$ cat config.mk
export PLATFORM = ihp-sg13g2
export DESIGN_NAME = stream_downsizer_flat
export DESIGN_NICKNAME = d
export VERILOG_FILES = /design/src/rtl/stream_downsizer_if.sv /design/src/rtl/stream_downsizer.sv /design/src/flat_wrapper.sv
export SDC_FILE = /design/constraint.sdc
export NUM_CORES = 1
export LEC_CHECK = 0
export BUFFER_PORTS_ARGS = -buffer_cell sg13g2_buf_2
export CORE_ASPECT_RATIO = 1.2
export CORE_UTILIZATION = 33
export CTS_CLUSTER_DIAMETER = 50
export CTS_CLUSTER_SIZE = 7
export DETAILED_ROUTE_END_ITERATION = 8
export PLACE_DENSITY = 0.57
export SLEW_MARGIN = 40
export SYNTH_ARGS = -nofsm -noshare
export SYNTH_HDL_FRONTEND = slang
export SYNTH_SLANG_ARGS = --single-unit
$ cat constraint.sdc
create_clock -name clk_i -period 0.89 [get_ports clk_i]
set_input_delay 0.178 -clock clk_i [delete_from_list [all_inputs] [get_ports clk_i]]
set_output_delay 0.178 -clock clk_i [all_outputs]
set_load 0.005 [all_outputs]
$ cat src/rtl/stream_downsizer_if.sv
// Valid/ready stream bundle with an optional end-of-word marker.
// The producer drives valid/data/last, the consumer drives ready.
interface stream_downsizer_if #(
  parameter int WIDTH = 8
);
  logic             valid;
  logic             ready;
  logic             last;
  logic [WIDTH-1:0] data;

  modport master (output valid, output data, output last, input ready);
  modport slave  (input valid, input data, output ready);
endinterface

$ cat src/rtl/stream_downsizer.sv
// Wide-to-narrow stream converter: holds one wide word and emits it as RATIO
// narrow beats. The next word is accepted in the cycle the last beat leaves,
// so the narrow side can run at one beat per cycle without bubbles.
module stream_downsizer #(
  parameter int DATA_WIDTH_IN = 32,
  parameter int RATIO         = 4,
  parameter bit LSB_FIRST     = 1'b1
) (
  input  logic                   clk_i,
  input  logic                   rst_n_i,
  input  logic                   flush_i,
  stream_downsizer_if.slave      in_if,
  stream_downsizer_if.master     out_if
);

  localparam int DATA_WIDTH_OUT = DATA_WIDTH_IN / RATIO;
  localparam int CNT_WIDTH      = $clog2(RATIO);
  localparam logic [CNT_WIDTH-1:0] CNT_LAST = CNT_WIDTH'(RATIO - 1);

  generate
    if (RATIO < 2 || (DATA_WIDTH_IN % RATIO) != 0) begin : g_bad_cfg
      $fatal(1, "stream_downsizer: RATIO must be >= 2 and divide DATA_WIDTH_IN");
    end
  endgenerate

  logic [DATA_WIDTH_IN-1:0]  data_q, data_d;
  logic                      full_q, full_d;
  logic [CNT_WIDTH-1:0]      cnt_q, cnt_d;
  logic [CNT_WIDTH-1:0]      slice_idx;
  logic [DATA_WIDTH_OUT-1:0] beat;
  logic                      last;
  logic                      in_hs;
  logic                      out_hs;

  assign last   = full_q && (cnt_q == CNT_LAST);
  // Only the last beat lets ready_i reach ready_o; that is what removes the bubble.
  assign in_if.ready = !flush_i && (!full_q || (out_if.ready && last));
  assign in_hs  = in_if.valid && in_if.ready;
  assign out_hs = full_q && out_if.ready;

  assign slice_idx = LSB_FIRST ? cnt_q : (CNT_LAST - cnt_q);

  // Select the current narrow slice from the held word (registers only).
  always_comb begin
    beat = '0;
    for (int k = 0; k < RATIO; k++) begin
      if (slice_idx == CNT_WIDTH'(k)) begin
        beat = data_q[k*DATA_WIDTH_OUT +: DATA_WIDTH_OUT];
      end
    end
  end

  // Next-state: flush beats a new word, a new word beats beat advance.
  always_comb begin
    data_d = data_q;
    full_d = full_q;
    cnt_d  = cnt_q;
    if (flush_i) begin
      full_d = 1'b0;
      cnt_d  = '0;
    end else if (in_hs) begin
      data_d = in_if.data;
      full_d = 1'b1;
      cnt_d  = '0;
    end else if (out_hs && !last) begin
      cnt_d  = cnt_q + 1'b1;
    end else if (out_hs && last) begin
      full_d = 1'b0;
      cnt_d  = '0;
    end
  end

  // State registers, cleared asynchronously so a partial word is dropped at once.
  always_ff @(posedge clk_i or negedge rst_n_i) begin
    if (!rst_n_i) begin
      data_q <= '0;
      full_q <= 1'b0;
      cnt_q  <= '0;
    end else begin
      data_q <= data_d;
      full_q <= full_d;
      cnt_q  <= cnt_d;
    end
  end

  assign out_if.valid = full_q;
  assign out_if.last  = last;
  assign out_if.data  = beat;

endmodule

$ cat src/flat_wrapper.sv
// flat-port wrapper written by rule: the top's interface ports become plain ports
module stream_downsizer_flat 
#(
  parameter int DATA_WIDTH_IN = 32,
  parameter int RATIO         = 4,
  parameter bit LSB_FIRST     = 1'b1
)
  (clk_i, rst_n_i, flush_i, in_if_valid, in_if_data, in_if_ready, out_if_valid, out_if_data, out_if_last, out_if_ready);
  stream_downsizer_if #(.WIDTH(32)) in_if_i ();
  stream_downsizer_if #(.WIDTH(8)) out_if_i ();
  input  logic clk_i;
  input  logic rst_n_i;
  input  logic flush_i;
  input wire logic [$bits(in_if_i.valid)-1:0] in_if_valid;
  input wire logic [$bits(in_if_i.data)-1:0] in_if_data;
  output wire logic [$bits(in_if_i.ready)-1:0] in_if_ready;
  output wire logic [$bits(out_if_i.valid)-1:0] out_if_valid;
  output wire logic [$bits(out_if_i.data)-1:0] out_if_data;
  output wire logic [$bits(out_if_i.last)-1:0] out_if_last;
  input wire logic [$bits(out_if_i.ready)-1:0] out_if_ready;
  assign in_if_i.valid = in_if_valid;
  assign in_if_i.data = in_if_data;
  assign in_if_ready = in_if_i.ready;
  assign out_if_valid = out_if_i.valid;
  assign out_if_data = out_if_i.data;
  assign out_if_last = out_if_i.last;
  assign out_if_i.ready = out_if_ready;
  stream_downsizer #(.DATA_WIDTH_IN(DATA_WIDTH_IN), .RATIO(RATIO), .LSB_FIRST(LSB_FIRST)) u_core (.clk_i(clk_i), .rst_n_i(rst_n_i), .flush_i(flush_i), .in_if(in_if_i), .out_if(out_if_i));
endmodule
==> flow_summary.ini, run 1 <==
[placed_design]
place_area_um2 = 3470
portBuffers = 47
place_hpwl_um = 4290
gp_congestion = 0.565

[worst_setup_path]
crit_type = register to output port
arrival_ns = 0.88
critPathTopFamily = buffers and inverters
path_max_fanout = 6
startpoint_type = register
crit_chain = buf_8 -> buf_16 -> mux4_1 -> buf_2
cp.required_ns = 0.71
cp_num_buf_inv = 3
critical_path.endpoint_type = output port
critPathMaxStageDelay_ns = 0.21
crit_slowest_cell = mux4_1

[hold_path]
hold_path.class = input port to register

[floorplan]
core.rowCount = 26
core_um2 = 8300
die_w_um = 120
fp.dieH_um = 137
start_util = 0.345
pin_count = 48
n_tap_cell = 0
die_area_um2 = 16400

[sta]
hold_viol_final = 0
period_share = 1.19
fin_ws_ns = -0.166
rsz0062_at_grt = yes
finalCriticalPeriod_ns = 1.06
fin_skew_ns = 0.00547
max_slew_margin = 0.947
fmax_ghz = 0.947
worstMarginPinSlew_ns = 0.133
drv_fanout = 0
drv_slew = 0
setup_violations = 42
worst_hold_slack_ns = 0.143

[cells_and_area]
antenna-diode-count = 0
seq_area_um2 = 1720
fill_cells = 477
drive_above_1_share = 0.423
multiInputGateArea_um2 = 1050
fin_nets = 223
stdcell_area_um2 = 3900
area_growth_syn_to_layout_pct = 36.4

[yosys]
ys_ff_latch = 35
synth.yosys.seq_area_share = 0.599
ys_top_cells_by_count = dfrbpq_1, mux2_1, mux4_1
yosysMostFrequentCell = dfrbpq_1
synthesis.area_um2 = 2860
yosysUniqueCellTypes = 18
yosysWarnings = 1
syn_nets = 136
yosysTopAreaCell = dfrbpq_1
synthFlopType = dfrbpq_1
synth_area_leaders = dfrbpq_1, mux2_1, mux4_1
synth_cells = 99
syn_avg_cell_area_um2 = 28.9
synth_top_area_frac = 0.599

[route]
vias = 1060
routed_wl_um = 5530
drt-pass1-iter-count = 3
drt_iter0_drc = 29
avgViaCountPerCell = 5.61
ant_nets = 0
wl_per_cell_um = 29.3
drc = 0

[power_and_ir_drop]
power.total_mw = 3.82
power_leakage_nw = 306
ir_drop_v = 0.00857
p_per_area_nw_per_um2 = 977

[global_route]
overflow = 0
grt_pass1_wl_um = 8240
grt_max_degree = 9
first_global_vias = 1224
track_usage = 0.0473
antenna_found_initial = 0

[clock_tree]
clockBufferDepth = 2
clk_latency_ns = 0.22
clock-sinks = 35
htree_levels = 3
cts-root-buf = buf_4
cts.clk_slew.worst_paths_ns = 0.04
tritoncts = built
cts_buffers = 9

[run_status]
violations = setup timing
status = finished with violations

[job]
cap_violations = 0
==> logic make-up (layout without fill, tap and decap cells) <==
logic type      after synthesis  in the layout  synth area share
compound gates                6              6            0.0228
buf+inv                       7             97            0.0349
flops                        35             35             0.599
mux                          40             40             0.309
simple gates                 11             11            0.0342
==> worst min-delay path, cell delays in order <==
cell	delay, ns
buf_2	0.07
a21oi_1	0.05
nor2_1	0.04
==> report_power, final <==
group,internal (mW),switching [mW]
sequential,2.45,0.0932
combinational,0.356,0.155
clock,0.387,0.373
==> layer usage <==
metal,wire (um),GRT usage,up-vias
Metal1,-,-,580
Metal2,2930,0.112,468
Metal3,2550,0.0796,12
Metal4,57,0.000829,0
Metal5,0,0,-
==> path summary, 6_finish.rpt <==
path / cells after the start / start / endpoint / slack, ns
worst min-delay path: 3 / in_if_valid / u_core.out_if.valid$_DFFE_PN0P_ / 0.14
worst max register to register: 7 / u_core.cnt_q[1]$_DFFE_PN0P_ / u_core.data_q[27]$_DFFE_PN0P_ / -0.15
worst min register to register: 1 / u_core.data_q[13]$_DFFE_PN0P_ / u_core.data_q[13]$_DFFE_PN0P_ / 0.32
worst max-delay path: 4 / u_core.cnt_q[1]$_DFFE_PN0P_ / out_if_data[3] / -0.17
max in group asynchronous: 2 / rst_n_i / u_core.data_q[24]$_DFFE_PN0P_ / 0.49
min in group asynchronous: 1 / rst_n_i / u_core.data_q[9]$_DFFE_PN0P_ / 0.20
==> what timing repair did <==
item                       CTS  global route
setup endpoints to repair   18            43
setup buffers                9             2
hold buffers                 0             0
cloned                       0             0
pin swaps                    1             1
gates resized for setup     13             7
==> layout make-up <==
class,instances,area share
Multi-Input combinational cell,57,0.270
Clock buffer,9,0.0335
Sequential cell,35,0.440
Clock inverter,5,0.00697
Inverter,1,0.00139
Timing Repair Buffer,82,0.248
==> per-stage QoR <==
step | TNS (ns) | worst slack (ns) | std cells | util
after CTS | -4.17 | -0.170 | 187 | 0.463
after floorplan | -0.689 | -0.0230 | 99 | -
after global placement | -0.999 | -0.0422 | 164 | 0.418
final | -5.64 | -0.166 | 189 | 0.470
after global routing | -7.82 | -0.209 | 189 | 0.470
after detailed placement | -1.24 | -0.0589 | 164 | 0.418
==> registers in the layout, indices dropped and copies added (netlist names) <==
name and flops:
u_core.cnt_q 2, u_core.data_q 32, u_core.out_if.valid 1
==> placed cells by master, fill, tap and decap left out, drive strengths merged <==
master	count
mux4	8
and3	1
nor2b	1
nor2	3
mux2	32
nand3b	1
dfrbpq	35
inv	6
o21ai	1
buf	91
nand2	2
a221oi	1
nand2b	1
nand3	2
a21oi	4
Note: power is estimated with default switching activity, not from simulation.
==> run 2, diff against run 1 <==
--- a/config.mk
+++ b/config.mk
@@ -7,11 +7,11 @@
 export LEC_CHECK = 0
 export BUFFER_PORTS_ARGS = -buffer_cell sg13g2_buf_2
 export CORE_ASPECT_RATIO = 1.2
-export CORE_UTILIZATION = 33
+export CORE_UTILIZATION = 47
 export CTS_CLUSTER_DIAMETER = 50
 export CTS_CLUSTER_SIZE = 7
 export DETAILED_ROUTE_END_ITERATION = 8
-export PLACE_DENSITY = 0.57
+export PLACE_DENSITY = 0.77
 export SLEW_MARGIN = 40
 export SYNTH_ARGS = -nofsm -noshare
 export SYNTH_HDL_FRONTEND = slang
==> flow_summary.ini, run 2 (synthesis results as in run 1) <==
[run_status]
status = finished with violations
violations = setup timing

[route]
drt_iter0_drc = 48
wl_per_cell_um = 29.1
avgViaCountPerCell = 5.74
routed_wl_um = 5520
drc = 0
drt-pass1-iter-count = 4
vias = 1091
ant_nets = 0

[hold_path]
hold_depth = 2
hold_path.class = input port to register
whs_endpoint = u_core.data_q[6]$_DFFE_PN0P_
worstHoldStart = in_if_data[6]

[sta]
setup_violations = 42
finalCriticalPeriod_ns = 1.03
fmax_ghz = 0.971
tns_ns = -4.47
drv_fanout = 0
worstMarginPinSlew_ns = 0.224
hold_viol_final = 0
fin_skew_ns = 0.00475
period_share = 1.16
worst_hold_slack_ns = 0.152
fin_ws_ns = -0.140
rsz0062_at_grt = yes
drv_slew = 0
max_slew_margin = 0.911

[worst_setup_path]
cp.required_ns = 0.98
crit_type = register to register
critPathMaxStageDelay_ns = 0.22
rr_startpoint = u_core.cnt_q[1]$_DFFE_PN0P_
worst_r2r_path_depth = 6
crit_chain = nand3_1 -> buf_1 -> a21oi_2 -> buf_8 -> buf_16 -> mux2_1
arrival_ns = 1.12
crit_slowest_cell = dfrbpq_2
r2r_end = u_core.data_q[19]$_DFFE_PN0P_
critical_path.endpoint_type = register
path_max_fanout = 8
r2r_slack_ns = -0.14
startpoint_type = register

[floorplan]
fp.dieH_um = 121
die_w_um = 106
n_tap_cell = 0
die_area_um2 = 12800
start_util = 0.488
core_um2 = 5870
pin_count = 48
core.rowCount = 22

[cells_and_area]
top_register = u_core.data_q
mostFrequentLayoutCell = buf_2
area_growth_syn_to_layout_pct = 39.3
largest_register_ffs = 32
drive_above_1_share = 0.426
fin_nets = 224
antenna-diode-count = 0
final_cell_mix = buf_2, dfrbpq_1, mux2_1
fill_cells = 247

[clock_tree]
cts_buffers = 9
clock-sinks = 35
tritoncts = built
cts.clk_slew.worst_paths_ns = 0.04
cts-root-buf = buf_4
htree_levels = 3
clk_latency_ns = 0.21
clockBufferDepth = 2

[global_route]
grt_pass1_wl_um = 8290
antenna_found_initial = 0
first_global_vias = 1230
grt_max_degree = 9
overflow = 0
track_usage = 0.0616

[power_and_ir_drop]
clkPwrFrac = 0.199
power_leakage_nw = 158
switching_share = 0.166
p_seq_frac = 0.661
ir_drop_v = 0.00588
power.internal_mw = 3.21
p_per_area_nw_per_um2 = 967
p_switching_mw = 0.642
p_comb_frac = 0.140

[placed_design]
portBuffers = 47
place_hpwl_um = 4090
gp_congestion = 0.510

[job]
cap_violations = 0
==> run 2: cell types whose count changed in the layout (fill, tap and decap cells not counted), sizes merged <==
| cell | before | now |
|---|---|---|
| buf | 91 | 92 |
==> run 2: cell type report <==
cell class                 count  area [um2]  area share
clock buffer                   9         131      0.0328
clock inverter                 5        27.2     0.00682
inverter                       1        5.44     0.00136
multi-input combinational     57        1050       0.264
sequential                    35        1720       0.431
timing repair buffer          83        1050       0.264
==> run 2: worst max path at each step <==
stage                                     to  depth (start not counted)  slack [ns]                         from
2_1_floorplan  u_core.data_q[24]$_DFFE_PN0P_                          4       -0.02  u_core.cnt_q[0]$_DFFE_PN0P_
6_report       u_core.data_q[19]$_DFFE_PN0P_                          6       -0.14  u_core.cnt_q[1]$_DFFE_PN0P_
4_1_cts                       out_if_data[3]                          3       -0.13  u_core.cnt_q[1]$_DFFE_PN0P_
5_1_grt        u_core.data_q[20]$_DFFE_PN0P_                          6       -0.19  u_core.cnt_q[1]$_DFFE_PN0P_
3_3_place_gp   u_core.data_q[12]$_DFFE_PN0P_                          6       -0.05                 out_if_ready
3_5_place_dp    u_core.data_q[0]$_DFFE_PN0P_                          6        -0.1                 out_if_ready
==> run 2: repair_timing <==
action | in CTS | in global routing
hold endpoints to repair | 0 | 0
endpoints found under the setup margin | 37 | 42
gates resized for setup | 26 | 7
hold buffers | 0 | 0
pin swaps | 3 | 0
setup buffers | 10 | 2
==> run 2: power groups by stage <==
| stage | clock network [mW] | logic (mW) | registers, mW |
|---|---|---|---|
| finish | 0.769 | 0.538 | 2.55 |
| global route | 0.849 | 0.578 | 2.57 |
| CTS | 0.782 | 0.527 | 2.55 |
| detailed placement | 0 | 0.465 | 2.57 |
| global placement | 0 | 0.454 | 2.56 |
| floorplan | 0 | 0.283 | 2.53 |
==> run 2: worst max-delay path: cells and delay by family, from the launching register on <==
kind,cells,cell delay (ns)
AND/OR/NAND/NOR,1,0.11
AO/OA/AOI/OAI,1,0.10
flip-flops,1,0.22
buffers and inverters,3,0.31
multiplexers,1,0.16
==> run 2: metrics by stage <==
| stage | instance area (um2) | power, mW | util | setup slack (ns) | instances |
|---|---|---|---|---|---|
| floorplan | 2860 | 2.81 | - | -0.0230 | 99 |
| CTS | 3900 | 3.86 | 0.665 | -0.127 | 188 |
| finish | 3990 | 3.86 | 0.680 | -0.140 | 190 |
| global route | 3990 | 4.00 | 0.680 | -0.194 | 190 |
| global placement | 3430 | 3.01 | 0.584 | -0.0503 | 164 |
| detailed placement | 3430 | 3.04 | 0.584 | -0.0984 | 164 |
==> run 2: layer usage <==
layer   routed length, um  track usage
Metal5                  1            0
Metal4                 98            0
Metal3               2000       0.0797
Metal2               3420        0.179
